`src/rtl/matriz_pkg.sv`:
```
// matriz_pkg: shared element width, loader FSM states and flat element indexing.
package matriz_pkg;
    localparam int ELEM_W = 8;

    typedef enum logic [2:0] {IDLE, LOAD_A, LOAD_B, HOLD, DONE} state_t;

    function automatic int flat_idx(input int row, input int col, input int size);
        return ELEM_W * (col + size * row);
    endfunction
endpackage

```
`src/rtl/loader_elem_counter.sv`:
```
// loader_elem_counter: row-major element index k with its row/col split and a last-element flag.
module loader_elem_counter #(
    parameter int SIZE = 5,
    localparam int N = SIZE * SIZE,
    localparam int KW = N > 1 ? $clog2(N) : 1,
    localparam int RW = SIZE > 1 ? $clog2(SIZE) : 1
) (
    input  logic          clock,
    input  logic          reset,
    input  logic          clear,
    input  logic          en,
    output logic [KW-1:0] k,
    output logic [RW-1:0] row,
    output logic [RW-1:0] col,
    output logic          last
);
    logic col_wrap;

    assign last     = k == KW'(N - 1);
    assign col_wrap = col == RW'(SIZE - 1);

    always_ff @(posedge clock or posedge reset) begin
        if (reset) begin
            k   <= '0;
            row <= '0;
            col <= '0;
        end else if (clear) begin
            k   <= '0;
            row <= '0;
            col <= '0;
        end else if (en) begin
            k   <= last ? '0 : k + 1'b1;
            col <= col_wrap ? '0 : col + 1'b1;
            row <= col_wrap ? (row == RW'(SIZE - 1) ? '0 : row + 1'b1) : row;
        end
    end
endmodule

```
`src/rtl/matrix_loader.sv`:
```
// matrix_loader: streams matrices A then B into flat registers and holds them for a downstream multiplier.
// Define MATRIX_LOADER_TRANSPOSE_EN to store the B stream column-major.
module matrix_loader
    import matriz_pkg::*;
#(
    parameter int SIZE = 5
) (
    input  logic                          clock,
    input  logic                          reset,
    input  logic                          start,
    input  logic [7:0]                    in_data,
    input  logic                          in_valid,
    output logic                          in_ready,
    output logic [ELEM_W*SIZE*SIZE-1:0]   matriz_a,
    output logic [ELEM_W*SIZE*SIZE-1:0]   matriz_b,
    output logic                          mat_valid,
    output logic                          done,
    output logic                          busy
);
    localparam int N  = SIZE * SIZE;
    localparam int KW = N > 1 ? $clog2(N) : 1;
    localparam int RW = SIZE > 1 ? $clog2(SIZE) : 1;

    state_t        state, state_nxt;
    logic [KW-1:0] k;
    logic [RW-1:0] row, col, hold_cnt;
    logic          last, xfer, hold_last;

    assign xfer      = in_valid && in_ready;
    assign hold_last = hold_cnt == RW'(SIZE - 1);

    loader_elem_counter #(.SIZE(SIZE)) u_cnt (
        .clock(clock),
        .reset(reset),
        .clear(state == IDLE),
        .en(xfer),
        .k(k),
        .row(row),
        .col(col),
        .last(last)
    );

    always_ff @(posedge clock or posedge reset) begin
        if (reset) state <= IDLE;
        else state <= state_nxt;
    end

    always_comb begin
        state_nxt = state;
        case (state)
            IDLE:    state_nxt = start ? LOAD_A : IDLE;
            LOAD_A:  state_nxt = xfer && last ? LOAD_B : LOAD_A;
            LOAD_B:  state_nxt = xfer && last ? HOLD : LOAD_B;
            HOLD:    state_nxt = hold_last ? DONE : HOLD;
            DONE:    state_nxt = IDLE;
            default: state_nxt = IDLE;
        endcase
    end

    always_comb begin
        in_ready  = state == LOAD_A || state == LOAD_B;
        mat_valid = state == HOLD;
        done      = state == DONE;
        busy      = state != IDLE;
    end

    always_ff @(posedge clock or posedge reset) begin
        if (reset) hold_cnt <= '0;
        else hold_cnt <= state == HOLD && !hold_last ? hold_cnt + 1'b1 : '0;
    end

    // Element (r,c) of B is matched against the stream index k in the configured order.
    always_ff @(posedge clock or posedge reset) begin
        if (reset) begin
            matriz_a <= '0;
            matriz_b <= '0;
        end else if (xfer) begin
            for (int r = 0; r < SIZE; r++) begin
                for (int c = 0; c < SIZE; c++) begin
                    if (state == LOAD_A && row == RW'(r) && col == RW'(c))
                        matriz_a[flat_idx(r, c, SIZE) +: ELEM_W] <= in_data;
`ifdef MATRIX_LOADER_TRANSPOSE_EN
                    if (state == LOAD_B && k == KW'(r + SIZE * c))
`else
                    if (state == LOAD_B && k == KW'(c + SIZE * r))
`endif
                        matriz_b[flat_idx(r, c, SIZE) +: ELEM_W] <= in_data;
                end
            end
        end
    end
endmodule

```
`config.mk`:
```
export PLATFORM = ihp-sg13g2
export DESIGN_NAME = matrix_loader
export DESIGN_NICKNAME = d
export VERILOG_FILES = /design/src/rtl/matriz_pkg.sv /design/src/rtl/loader_elem_counter.sv /design/src/rtl/matrix_loader.sv
export SDC_FILE = /design/constraint.sdc
export NUM_CORES = 1
export LEC_CHECK = 0
export BUFFER_PORTS_ARGS = -buffer_cell sg13g2_buf_2
export CELL_PAD_IN_SITES_DETAIL_PLACEMENT = 0
export CELL_PAD_IN_SITES_GLOBAL_PLACEMENT = 1
export CORE_ASPECT_RATIO = 0.8
export CORE_MARGIN = 35
export CORE_UTILIZATION = 49
export CTS_BUF_LIST = sg13g2_buf_4 sg13g2_buf_8 sg13g2_buf_16
export DETAILED_ROUTE_END_ITERATION = 8
export PLACE_DENSITY = 0.95
export SLEW_MARGIN = 5
export SYNTH_ARGS = -nofsm -noshare
export SYNTH_HDL_FRONTEND = slang
export SYNTH_SLANG_ARGS = --single-unit
```
`constraint.sdc`:
```
create_clock -name clock -period 12.91 [get_ports clock]
set_input_delay 0.6455 -clock clock [delete_from_list [all_inputs] [get_ports clock]]
set_output_delay 0.6455 -clock clock [all_outputs]
set_load 0.05 [all_outputs]
```
==> run_summary.xml, run 1 <==
<?xml version="1.0" encoding="UTF-8"?>
<metrics>
  <group name="yosys">
    <metric name="synth_warnings" unit="">1</metric>
    <metric name="synth_seq_cells" unit="">417</metric>
    <metric name="ys_seq_area_share" unit="%">66.0</metric>
    <metric name="postSynthNetCount" unit="">1124</metric>
    <metric name="netlist.top_cell.by_area" unit="">sg13g2_dfrbpq_1</metric>
    <metric name="postSynthCellCount" unit="">1112</metric>
    <metric name="synth_top_area_cells" unit="">sg13g2_dfrbpq_1 (66%), sg13g2_mux2_1 (23%), sg13g2_buf_8 (1.8%), sg13g2_buf_4 (1.6%), sg13g2_buf_1 (1.3%)</metric>
    <metric name="syn-mean-instance-area" unit="µm²">27.8</metric>
    <metric name="ys_types" unit="">33</metric>
    <metric name="synthesis.area" unit="mm²">0.0310</metric>
    <metric name="netlist.area_leader.share" unit="%">66.0</metric>
  </group>
  <group name="cts">
    <metric name="cts-hold-fix-buffers" unit="">0</metric>
    <metric name="cts_resized" unit="">0</metric>
    <metric name="htree_num_levels" unit="">3</metric>
    <metric name="clock-sinks" unit="">417</metric>
    <metric name="clock_latency" unit="ps">280</metric>
    <metric name="clock_tree_from_tritoncts" unit="">built</metric>
    <metric name="postCtsSetupRepairBufs" unit="">0</metric>
    <metric name="worst_setup_hold_path_clk_slew" unit="ps">30</metric>
    <metric name="cts.path.max_buffers" unit="">3</metric>
    <metric name="tritoncts_buffers" unit="">62</metric>
    <metric name="clock-root-buffer" unit="">sg13g2_buf_16</metric>
  </group>
  <group name="min_path">
    <metric name="worst_hold_startpoint" unit="">hold_cnt[0]</metric>
    <metric name="hold_path_class" unit="">flop to flop</metric>
    <metric name="holdPathEnd" unit="">hold_cnt[0]</metric>
    <metric name="holdPathStages" unit="">1</metric>
  </group>
  <group name="layout">
    <metric name="area_delta_synth_final" unit="%">20.2</metric>
    <metric name="antenna_cells" unit="">0</metric>
    <metric name="most-common-layout-cells" unit="">sg13g2_dfrbpq_1 (417), sg13g2_buf_2 (415), sg13g2_mux2_1 (401)</metric>
    <metric name="layout.nets" unit="">1625</metric>
    <metric name="seqCellArea" unit="mm²">0.0204</metric>
    <metric name="multi_input_area" unit="mm²">0.00893</metric>
    <metric name="fillers" unit="">2814</metric>
    <metric name="layout_commonest_cell" unit="">sg13g2_dfrbpq_1</metric>
    <metric name="layout-drive-gt1-share" unit="%">31.9</metric>
  </group>
  <group name="sta">
    <metric name="final_min_period_over_clock_period" unit="%">24.4</metric>
    <metric name="maxClockFrequency" unit="GHz">0.317</metric>
    <metric name="post-route-worst-setup-slack" unit="ps">9760</metric>
    <metric name="setup_total_negative_slack" unit="ps">0</metric>
    <metric name="slew_headroom" unit="%">72.7</metric>
    <metric name="finalSetupViolations" unit="">0</metric>
    <metric name="timing_worst_slew_pin_value" unit="ps">683</metric>
    <metric name="final_period_minus_worst_setup_slack" unit="ps">3150</metric>
    <metric name="drv_fanout" unit="">0</metric>
    <metric name="finClkSkew" unit="ps">8.51</metric>
    <metric name="unrepaired_setup_endpoints_after_global_routing" unit="">no</metric>
    <metric name="final-max-slew-violation-count" unit="">0</metric>
    <metric name="report.final.hold_viol_count" unit="">0</metric>
  </group>
  <group name="setup_path">
    <metric name="timing.critical_path.fanout_max" unit="">8</metric>
    <metric name="cp-start-kind" unit="">input port</metric>
    <metric name="rr_startpoint" unit="">state[1]</metric>
    <metric name="worst_ep_arrival_time" unit="ps">3260</metric>
    <metric name="cp-end-kind" unit="">asynchronous set/reset pin</metric>
    <metric name="r2r.worst_path.cells" unit="">5</metric>
    <metric name="worst-endpoint-required" unit="ps">13020</metric>
    <metric name="critical_path_class" unit="">input port to asynchronous set/reset pin</metric>
    <metric name="ff_to_ff_setup_slack" unit="ps">11060</metric>
    <metric name="worst_r2r_endpoint" unit="">matriz_b[135]</metric>
  </group>
  <group name="grt">
    <metric name="grt_start_max_net_pins" unit="">9</metric>
    <metric name="grt.overflow.total" unit="">0</metric>
    <metric name="gr-usage-all-layers" unit="%">9.20</metric>
    <metric name="number_of_antenna_violations_at_the_first_check_in_global_routing" unit="">0</metric>
    <metric name="wire_length_of_the_first_global_routing_pass" unit="µm">104000</metric>
    <metric name="grt_pass1_vias" unit="">11400</metric>
  </group>
  <group name="detailed_routing">
    <metric name="route.detailed.vias_per_inst" unit="">6.44</metric>
    <metric name="dr.pass1.iters" unit="">4</metric>
    <metric name="route.detailed.drc" unit="">0</metric>
    <metric name="antenna_violating_nets_left" unit="">0</metric>
    <metric name="detailedRoute.firstIterationViolations" unit="">435</metric>
    <metric name="routed_wirelength" unit="µm">75800</metric>
    <metric name="detailroute.via_count" unit="">10400</metric>
    <metric name="detailed_route_wire_length_per_cell" unit="µm">46.9</metric>
  </group>
  <group name="floorplan">
    <metric name="die_h" unit="µm">295</metric>
    <metric name="start_util" unit="%">50.3</metric>
    <metric name="die_x" unit="µm">351</metric>
    <metric name="core.rowCount" unit="">58</metric>
    <metric name="taps" unit="">0</metric>
    <metric name="core_area" unit="mm²">0.0616</metric>
    <metric name="fp.dieArea" unit="mm²">0.104</metric>
    <metric name="floorplan.io_pins" unit="">416</metric>
  </group>
  <group name="power_and_ir_drop">
    <metric name="p_leak" unit="nW">1840</metric>
    <metric name="power.total" unit="mW">4.01</metric>
    <metric name="vdd.ir_drop.worst" unit="V">0.00144</metric>
    <metric name="powerDensity" unit="mW/mm²">108</metric>
  </group>
  <group name="placement">
    <metric name="buffers_added_on_ports" unit="">415</metric>
    <metric name="pre_cts_ws" unit="ps">9480</metric>
    <metric name="globalplace.congestion" unit="">0.618</metric>
    <metric name="place_hpwl" unit="µm">60900</metric>
  </group>
  <group name="job">
    <metric name="drv_cap" unit="">0</metric>
  </group>
  <group name="outcome">
    <metric name="status" unit="">finished, final reports clean</metric>
  </group>
</metrics>
-- cell families (layout without fill, tap and decap cells) --
| family | after synthesis | after routing | share of synthesized area, % |
|---|---|---|---|
| compound gates | 22 | 22 | 0.650 |
| flops | 417 | 417 | 66.0 |
| buf+inv | 132 | 636 | 5.20 |
| simple gates | 135 | 135 | 4.45 |
| mux | 401 | 401 | 23.5 |
| xor+xnor | 5 | 5 | 0.234 |
-- cells in the mapped netlist, drive strengths merged --
cell / instances
dfrbpq: 417
nand2: 26
a22oi: 1
buf: 120
nand3b: 2
nand3: 10
nor2b: 9
nor4: 9
nand2b: 6
or4: 2
inv: 12
and4: 1
nor3: 9
mux2: 401
xnor2: 3
or3: 4
and2: 5
or2: 5
nand4: 9
and3: 1
xor2: 2
nor2: 37
o21ai: 8
a21oi: 13
-- stage by stage --
| step | util, % | cells | hold slack (ps) | instance area [µm²] |
|---|---|---|---|---|
| 2_1_floorplan | - | 1112 | 278 | 31000 |
| 3_3_place_gp | 55.6 | 1549 | 297 | 34200 |
| 3_5_place_dp | 55.6 | 1549 | 304 | 34200 |
| 4_1_cts | 60.5 | 1616 | 312 | 37200 |
| 5_1_grt | 60.5 | 1616 | 319 | 37200 |
| 6_report | 60.5 | 1616 | 310 | 37200 |
-- state kept, by name, indices dropped and copies added, names as in the netlist --
register / cells
matriz_a: 200
matriz_b: 200
u_cnt.k: 5
hold_cnt: 3
state: 3
u_cnt.col: 3
u_cnt.row: 3
-- worst max path at each step --
stage | slack [ps] | startpoint | to
floorplan | 5040 | reset | hold_cnt[0]
global placement | 9660 | reset | matriz_b[105]
detailed placement | 9480 | reset | matriz_b[92]
CTS | 9790 | reset | matriz_b[113]
global route | 9580 | reset | matriz_b[120]
finish | 9760 | reset | matriz_b[113]
-- worst max-delay path, stage by stage --
cell          delay, ps
sg13g2_buf_2         60
sg13g2_inv_1        150
sg13g2_buf_1        240
sg13g2_buf_1        260
sg13g2_buf_1        260
sg13g2_buf_1        220
sg13g2_buf_1        210
sg13g2_buf_1        230
sg13g2_buf_1        260
sg13g2_buf_1        250
sg13g2_buf_1        230
sg13g2_buf_1        230
-- power breakdown --
part | internal [mW] | switching [mW]
sequential | 2.03 | 0.0812
clock | 0.742 | 0.372
combinational | 0.236 | 0.540
-- per-layer routing --
layer	global-route usage, %	vias to the layer above	wire length (µm)
Metal1	-	5168	-
Metal3	16.5	133	37200
Metal4	0.0493	2	1160
Metal2	20.6	5110	37400
Metal5	0	-	23
-- layout make-up --
| cell class | instances | share of cell area [%] |
|---|---|---|
| multi-input combinational | 563 | 24.0 |
| clock inverter | 1 | 0.0146 |
| timing repair buffer | 557 | 12.9 |
| sequential | 417 | 54.9 |
| inverter | 12 | 0.176 |
| clock buffer | 66 | 8.04 |
No activity file was read; power rests on OpenSTA's default activity.
==> inputs of run 2 (changes only) <==
- ABC_AREA: default -> 1
- CORE_UTILIZATION: 49 -> 43
- PLACE_DENSITY: 0.95 -> 0.92
- clock period: 12.91 -> 3.3 ns (I/O delays scaled with it)
==> run 2 against run 1 <==
Compared with the run above:
- clock power grew to 3.9 times the previous value
- hold slack lost 230 ps
- first-iteration DRC count grew 110%
- sequential power grew to 3.9 times the previous value
- largest cell class unchanged
- setup slack lost 8500 ps
==> run_summary.xml, run 2 <==
<?xml version="1.0" encoding="UTF-8"?>
<metrics>
  <group name="detailed_routing">
    <metric name="routed_wirelength" unit="µm">88400</metric>
    <metric name="dr.pass1.iters" unit="">5</metric>
    <metric name="route.detailed.drc" unit="">0</metric>
    <metric name="antenna_violating_nets_left" unit="">0</metric>
    <metric name="detailroute.via_count" unit="">15200</metric>
    <metric name="detailedRoute.firstIterationViolations" unit="">896</metric>
    <metric name="route.detailed.vias_per_inst" unit="">6.20</metric>
    <metric name="detailed_route_wire_length_per_cell" unit="µm">36.0</metric>
  </group>
  <group name="cts">
    <metric name="clock_tree_from_tritoncts" unit="">built</metric>
    <metric name="cts_resized" unit="">0</metric>
    <metric name="postCtsSetupRepairBufs" unit="">0</metric>
    <metric name="tritoncts_buffers" unit="">62</metric>
    <metric name="worst_setup_hold_path_clk_slew" unit="ps">30</metric>
    <metric name="htree_num_levels" unit="">3</metric>
    <metric name="clock_latency" unit="ps">290</metric>
    <metric name="clock-sinks" unit="">417</metric>
    <metric name="cts-hold-fix-buffers" unit="">0</metric>
    <metric name="cts.path.max_buffers" unit="">3</metric>
    <metric name="clock-root-buffer" unit="">sg13g2_buf_16</metric>
  </group>
  <group name="layout">
    <metric name="layout_commonest_cell" unit="">sg13g2_nand2_1</metric>
    <metric name="final_core_utilization" unit="%">54.2</metric>
    <metric name="most-common-layout-cells" unit="">sg13g2_nand2_1 (652), sg13g2_dfrbpq_1 (417), sg13g2_buf_2 (416)</metric>
    <metric name="layout-drive-gt1-share" unit="%">21.9</metric>
    <metric name="layout.nets" unit="">2466</metric>
    <metric name="biggestRegsByFlops" unit="">matriz_a (200), matriz_b (200), u_cnt.k (5)</metric>
    <metric name="antenna_cells" unit="">0</metric>
    <metric name="area_delta_synth_final" unit="%">22.6</metric>
  </group>
  <group name="floorplan">
    <metric name="die_h" unit="µm">314</metric>
    <metric name="die_x" unit="µm">376</metric>
    <metric name="core.rowCount" unit="">63</metric>
    <metric name="start_util" unit="%">44.2</metric>
    <metric name="taps" unit="">0</metric>
    <metric name="fp.dieArea" unit="mm²">0.118</metric>
    <metric name="core_area" unit="mm²">0.0727</metric>
    <metric name="floorplan.io_pins" unit="">416</metric>
  </group>
  <group name="sta">
    <metric name="finClkSkew" unit="ps">9.39</metric>
    <metric name="maxClockFrequency" unit="GHz">0.501</metric>
    <metric name="final_period_minus_worst_setup_slack" unit="ps">2000</metric>
    <metric name="unrepaired_setup_endpoints_after_global_routing" unit="">no</metric>
    <metric name="final_min_period_over_clock_period" unit="%">60.5</metric>
    <metric name="final-max-slew-violation-count" unit="">0</metric>
    <metric name="setup_total_negative_slack" unit="ps">0</metric>
    <metric name="finalSetupViolations" unit="">0</metric>
    <metric name="drv_fanout" unit="">0</metric>
    <metric name="slew_headroom" unit="%">75.4</metric>
    <metric name="report.final.hold_viol_count" unit="">0</metric>
    <metric name="timing_worst_slew_pin_value" unit="ps">617</metric>
  </group>
  <group name="yosys">
    <metric name="synth_seq_cells" unit="">417</metric>
    <metric name="ys_types" unit="">27</metric>
    <metric name="postSynthNetCount" unit="">1870</metric>
    <metric name="postSynthCellCount" unit="">1858</metric>
    <metric name="synthMostInstantiatedCell" unit="">sg13g2_nand2_1</metric>
    <metric name="synth_common_cells" unit="">sg13g2_nand2_1 (652), sg13g2_dfrbpq_1 (417), sg13g2_nand3_1 (248), sg13g2_o21ai_1 (155), sg13g2_inv_1 (119)</metric>
    <metric name="dominantRegCellSynth" unit="">sg13g2_dfrbpq_1</metric>
    <metric name="synth_top_area_cells" unit="">sg13g2_dfrbpq_1 (64%), sg13g2_nand2_1 (15%), sg13g2_nand3_1 (7.0%), sg13g2_o21ai_1 (4.4%), sg13g2_inv_1 (2.0%)</metric>
    <metric name="netlist.area_leader.share" unit="%">63.6</metric>
    <metric name="syn-mean-instance-area" unit="µm²">17.3</metric>
    <metric name="ys_seq_area_share" unit="%">63.6</metric>
    <metric name="netlist.top_cell.by_area" unit="">sg13g2_dfrbpq_1</metric>
    <metric name="synth_warnings" unit="">1</metric>
    <metric name="synthesis.area" unit="mm²">0.0321</metric>
  </group>
  <group name="power_and_ir_drop">
    <metric name="power_frac_clock" unit="%">27.2</metric>
    <metric name="switching_share" unit="%">27.6</metric>
    <metric name="share_seq_of_total_power" unit="%">51.4</metric>
    <metric name="comb_power_share" unit="%">21.3</metric>
    <metric name="vdd.ir_drop.worst" unit="V">0.00757</metric>
    <metric name="internal-power" unit="mW">11.7</metric>
    <metric name="p_leak" unit="nW">2350</metric>
    <metric name="netSwitchingPower" unit="mW">4.45</metric>
    <metric name="powerDensity" unit="mW/mm²">410</metric>
    <metric name="power.total" unit="mW">16.2</metric>
  </group>
  <group name="placement">
    <metric name="globalplace.congestion" unit="">0.549</metric>
    <metric name="buffers_added_on_ports" unit="">415</metric>
    <metric name="place_hpwl" unit="µm">71100</metric>
  </group>
  <group name="grt">
    <metric name="grt_start_max_net_pins" unit="">9</metric>
    <metric name="gr-usage-all-layers" unit="%">9.27</metric>
    <metric name="grt_pass1_vias" unit="">15000</metric>
    <metric name="number_of_antenna_violations_at_the_first_check_in_global_routing" unit="">0</metric>
    <metric name="grt.overflow.total" unit="">0</metric>
    <metric name="wire_length_of_the_first_global_routing_pass" unit="µm">124000</metric>
  </group>
  <group name="setup_path">
    <metric name="crit_slowest_cell" unit="">sg13g2_nand3_1</metric>
    <metric name="critical_path.cell_chain" unit="">nor2_1 &gt; nand3_1 &gt; nor2_2 &gt; and2_1 &gt; buf_1 &gt; buf_1 &gt; buf_1 &gt; buf_1 &gt; nand3_1 &gt; nand2_1</metric>
    <metric name="worst_path_largest_cell_delay" unit="ps">340</metric>
    <metric name="critical_path.n_buffers_inverters" unit="">4</metric>
    <metric name="worst_ep_arrival_time" unit="ps">2160</metric>
    <metric name="cp-end-kind" unit="">flop</metric>
    <metric name="timing.critical_path.fanout_max" unit="">8</metric>
    <metric name="cp_top_family" unit="">simple AND/OR/NAND/NOR gates</metric>
    <metric name="critical_path_class" unit="">flop to flop</metric>
    <metric name="worst-endpoint-required" unit="ps">3470</metric>
    <metric name="cp-start-kind" unit="">flop</metric>
    <metric name="crit_top_cell" unit="">sg13g2_buf_1</metric>
  </group>
  <group name="job">
    <metric name="drv_cap" unit="">0</metric>
  </group>
  <group name="min_path">
    <metric name="hold_path_class" unit="">input port to flop</metric>
  </group>
  <group name="outcome">
    <metric name="status" unit="">finished, final reports clean</metric>
  </group>
</metrics>
-- run 2: cell count changes after synthesis, sizes merged, moves of 10 or more --
cell and delta:
nand2 +666, mux2 -401, nand3 +238, o21ai +147
inv +110, nor2 +10
-- run 2: path summary, 6_finish.rpt --
path	end	slack (ps)	startpoint	cells after the start
setup reg to reg	matriz_b[9]	1300	state[0]	10
hold / removal	matriz_a[140]	70	in_data[4]	3
max in group asynchronous	matriz_b[5]	1970	reset	7
setup / recovery	matriz_b[9]	1300	state[0]	10
min in group asynchronous	matriz_a[53]	300	reset	3
hold reg to reg	hold_cnt[0]	270	hold_cnt[0]	1
-- run 2: kinds of logic after synthesis --
family | after synthesis | share of synthesized area, %
compound gates | 177 | 5.05
xor+xnor | 3 | 0.136
buf+inv | 247 | 6.09
flops | 417 | 63.6
simple gates | 1014 | 25.1
-- run 2: final cells by class --
class / count / area, µm²
fill: 3885 / 33300
sequential: 417 / 20400
multi-input combinational: 1194 / 9730
clock inverter: 1 / 5.44
timing repair buffer: 657 / 5540
inverter: 122 / 679
clock buffer: 66 / 2990
-- run 2: through the flow --
step	setup WS, ps	cells	cell area (µm²)	hold WS [ps]
after detailed placement	1290	2390	36400	265
final	1300	2457	39400	74.7
after global routing	1060	2457	39400	49.1
after CTS	1280	2457	39400	32.7
after floorplan	1130	1858	32100	245
after global placement	1310	2390	36400	263
-- run 2: metal layers --
metal | wire, µm | vias to the layer above | GRT usage, %
Metal2 | 50300 | 7390 | 24.7
Metal3 | 34900 | 386 | 13.3
Metal1 | - | 7459 | -
Metal5 | 5 | - | 0
Metal4 | 3110 | 2 | 0.305
-- run 2: power groups by stage --
| stage | clock network (mW) | registers, mW | logic, mW |
|---|---|---|---|
| finish | 4.40 | 8.31 | 3.44 |
| global route | 4.59 | 8.37 | 3.68 |
| CTS | 4.42 | 8.31 | 3.50 |
| detailed placement | 0 | 8.35 | 3.49 |
| global placement | 0 | 8.33 | 3.46 |
| floorplan | 0 | 9.65 | 0.896 |
-- run 2: worst register-to-register path: stages, from the launching register on --
cell	delay (ps)
sg13g2_dfrbpq_1	200
sg13g2_nor2_1	110
sg13g2_nand3_1	340
sg13g2_nor2_2	190
sg13g2_and2_1	150
sg13g2_buf_1	150
sg13g2_buf_1	180
sg13g2_buf_1	210
sg13g2_buf_1	190
sg13g2_nand3_1	100
sg13g2_nand2_1	60
==> inputs of run 3 (changes only) <==
- CORE_UTILIZATION: 43 -> 39
- PLACE_DENSITY: 0.92 -> 0.89
- clock period: 3.3 -> 1.7 ns (I/O delays scaled with it)
==> run 3 against run 2 <==
Compared with the run above:
- clock skew decreased by 2.2 ps
- core utilization decreased by 5.0 points
- total power is 95% higher
- routed wire length increased by 4.4%
- setup slack worse by 1200 ps
- via count grew 1.2%
- count of clock-buffer cells in the layout is the same
- clock power grew 95%
- hold slack worse by 10 ps
- final cell count is 2.0% higher
- sequential share of layout area shrank 0.76 points
- non-clock buffer count is 49 higher
- critical path type unchanged
==> run_summary.xml, run 3 (synthesis gave the netlist of run 2 again) <==
<?xml version="1.0" encoding="UTF-8"?>
<metrics>
  <group name="power_and_ir_drop">
    <metric name="powerDensity" unit="mW/mm²">790</metric>
    <metric name="switching_share" unit="%">27.8</metric>
    <metric name="p_leak" unit="nW">2840</metric>
    <metric name="vdd.ir_drop.worst" unit="V">0.0249</metric>
    <metric name="comb_power_share" unit="%">21.7</metric>
    <metric name="share_seq_of_total_power" unit="%">51.1</metric>
    <metric name="internal-power" unit="mW">22.8</metric>
    <metric name="power_frac_clock" unit="%">27.2</metric>
    <metric name="netSwitchingPower" unit="mW">8.79</metric>
  </group>
  <group name="sta">
    <metric name="setup_total_negative_slack" unit="ps">0</metric>
    <metric name="finalSetupViolations" unit="">0</metric>
    <metric name="maxClockFrequency" unit="GHz">0.625</metric>
    <metric name="finClkSkew" unit="ps">7.21</metric>
    <metric name="timing_worst_slew_pin_value" unit="ps">400</metric>
    <metric name="final-max-slew-violation-count" unit="">0</metric>
    <metric name="slew_headroom" unit="%">84.1</metric>
    <metric name="post-route-worst-setup-slack" unit="ps">101</metric>
    <metric name="drv_fanout" unit="">0</metric>
    <metric name="unrepaired_setup_endpoints_after_global_routing" unit="">yes</metric>
    <metric name="final_min_period_over_clock_period" unit="%">94.0</metric>
    <metric name="final_period_minus_worst_setup_slack" unit="ps">1600</metric>
    <metric name="final.hold.worst_slack" unit="ps">64.7</metric>
    <metric name="report.final.hold_viol_count" unit="">0</metric>
  </group>
  <group name="detailed_routing">
    <metric name="antenna_violating_nets_left" unit="">0</metric>
    <metric name="detailed_route_wire_length_per_cell" unit="µm">36.8</metric>
    <metric name="wl_metal3" unit="µm">36300</metric>
    <metric name="dr.pass1.iters" unit="">4</metric>
    <metric name="route.detailed.drc" unit="">0</metric>
    <metric name="metal4RoutedLength" unit="µm">3390</metric>
    <metric name="route.detailed.vias_per_inst" unit="">6.15</metric>
    <metric name="routed_wirelength" unit="µm">92300</metric>
    <metric name="detailedRoute.firstIterationViolations" unit="">944</metric>
    <metric name="detailroute.via_count" unit="">15400</metric>
    <metric name="drt-metal2-wl" unit="µm">52500</metric>
  </group>
  <group name="grt">
    <metric name="number_of_antenna_violations_at_the_first_check_in_global_routing" unit="">0</metric>
    <metric name="wire_length_of_the_first_global_routing_pass" unit="µm">130000</metric>
    <metric name="grt_pass1_vias" unit="">15500</metric>
    <metric name="grt_start_max_net_pins" unit="">9</metric>
    <metric name="gr-usage-all-layers" unit="%">9.04</metric>
    <metric name="grt.overflow.total" unit="">0</metric>
  </group>
  <group name="cts">
    <metric name="clock_latency" unit="ps">290</metric>
    <metric name="cts.path.max_buffers" unit="">3</metric>
    <metric name="clock-root-buffer" unit="">sg13g2_buf_16</metric>
    <metric name="clock-sinks" unit="">417</metric>
    <metric name="clock_tree_from_tritoncts" unit="">built</metric>
    <metric name="worst_setup_hold_path_clk_slew" unit="ps">30</metric>
    <metric name="htree_num_levels" unit="">3</metric>
    <metric name="tritoncts_buffers" unit="">62</metric>
  </group>
  <group name="floorplan">
    <metric name="die_x" unit="µm">391</metric>
    <metric name="core_area" unit="mm²">0.0812</metric>
    <metric name="die_h" unit="µm">327</metric>
    <metric name="core.rowCount" unit="">67</metric>
    <metric name="fp.dieArea" unit="mm²">0.128</metric>
    <metric name="taps" unit="">0</metric>
    <metric name="floorplan.io_pins" unit="">416</metric>
    <metric name="start_util" unit="%">39.5</metric>
  </group>
  <group name="layout">
    <metric name="layout.nets" unit="">2515</metric>
    <metric name="area_delta_synth_final" unit="%">24.4</metric>
    <metric name="layout_commonest_cell" unit="">sg13g2_nand2_1</metric>
    <metric name="final_core_utilization" unit="%">49.2</metric>
    <metric name="antenna_cells" unit="">0</metric>
    <metric name="fillers" unit="">4600</metric>
    <metric name="most-common-layout-cells" unit="">sg13g2_nand2_1 (652), sg13g2_buf_2 (443), sg13g2_dfrbpq_1 (417)</metric>
    <metric name="layout-drive-gt1-share" unit="%">23.1</metric>
    <metric name="biggestRegsByFlops" unit="">matriz_a (200), matriz_b (200), u_cnt.k (5)</metric>
  </group>
  <group name="setup_path">
    <metric name="cp-start-kind" unit="">flop</metric>
    <metric name="timing.critical_path.fanout_max" unit="">8</metric>
    <metric name="ff_to_ff_setup_slack" unit="ps">100</metric>
    <metric name="critical_path_class" unit="">flop to flop</metric>
    <metric name="crit_slowest_cell" unit="">sg13g2_nor2b_1</metric>
    <metric name="worst_ep_arrival_time" unit="ps">1760</metric>
    <metric name="crit_top_cell" unit="">sg13g2_nand2_1</metric>
    <metric name="worst_path_largest_cell_delay" unit="ps">230</metric>
    <metric name="worst-endpoint-required" unit="ps">1860</metric>
    <metric name="cp_top_family" unit="">simple AND/OR/NAND/NOR gates</metric>
    <metric name="critical_path.cell_chain" unit="">nor2_1 &gt; nand2_1 &gt; nand2_2 &gt; nand3_1 &gt; nor2b_1 &gt; buf_8 &gt; buf_1 &gt; nand2_2 &gt; nand2_1 &gt; nand2_1</metric>
    <metric name="critical_path.n_buffers_inverters" unit="">2</metric>
    <metric name="cp.depth" unit="">10</metric>
    <metric name="r2r.worst_path.cells" unit="">10</metric>
    <metric name="cp-end-kind" unit="">flop</metric>
  </group>
  <group name="outcome">
    <metric name="status" unit="">finished, final reports clean</metric>
  </group>
  <group name="placement">
    <metric name="pre_cts_ws" unit="ps">39.4</metric>
    <metric name="buffers_added_on_ports" unit="">415</metric>
    <metric name="place_hpwl" unit="µm">73400</metric>
    <metric name="globalplace.congestion" unit="">0.530</metric>
  </group>
  <group name="min_path">
    <metric name="hold_path_class" unit="">input port to flop</metric>
    <metric name="holdPathStages" unit="">3</metric>
  </group>
  <group name="job">
    <metric name="drv_cap" unit="">0</metric>
  </group>
</metrics>
## run 3: changes by cell type in the layout (fill, tap and decap cells not counted), sizes merged
cell	before	now
buf	723	771
dlygate4sd3	0	1
## run 3: per-stage QoR
step	power (mW)	instance area, µm²	instances
CTS	31.7	39900	2504
global placement	23.0	36900	2436
detailed placement	23.1	36900	2436
floorplan	20.4	32100	1858
finish	31.6	40000	2506
global route	32.5	40000	2506
## run 3: final timing paths
check                                 start             to
worst max-delay path               state[2]  matriz_a[100]
worst min-delay path             in_data[6]  matriz_a[142]
worst max register to register     state[2]  matriz_a[100]
worst min register to register  hold_cnt[0]    hold_cnt[0]
max in group asynchronous             reset  matriz_b[188]
min in group asynchronous             reset   u_cnt.col[2]
## run 3: final cells by class
cell class	instances	area (µm²)	share of cell area [%]
Sequential cell	417	20400	51.1
Clock inverter	1	5.44	0.0136
Clock buffer	66	2990	7.49
Multi-Input combinational cell	1194	9730	24.4
Inverter	122	686	1.72
Timing Repair Buffer	706	6110	15.3
## run 3: what timing repair did
item	in CTS	in global routing
endpoints found under the setup margin	0	107
hold buffers	1	0
gates resized for setup	0	6
setup buffers	0	2
endpoints found under the hold margin	1	0
## run 3: worst reg2reg max path: stages (launching register included)
cell and delay (ps):
sg13g2_dfrbpq_1 210, sg13g2_nor2_1 120, sg13g2_nand2_1 140, sg13g2_nand2_2 100, sg13g2_nand3_1 90, sg13g2_nor2b_1 230
sg13g2_buf_8 160, sg13g2_buf_1 150, sg13g2_nand2_2 150, sg13g2_nand2_1 60, sg13g2_nand2_1 60
## run 3: routing by layer
metal / global-route usage, % / vias to the layer above / part of all wire (%)
Metal4: 0.250 / 3 / 3.7
Metal5: 0 / - / 0.054
Metal1: - / 7563 / -
Metal3: 13.1 / 423 / 39
Metal2: 23.9 / 7430 / 57
## run 3: power groups by stage
stage	clock (mW)	combinational, mW	sequential, mW
6_report	8.59	6.85	16.1
5_1_grt	8.99	7.30	16.2
4_1_cts	8.62	6.92	16.1
3_5_place_dp	0	6.91	16.2
3_3_place_gp	0	6.80	16.2
2_1_floorplan	0	1.74	18.7
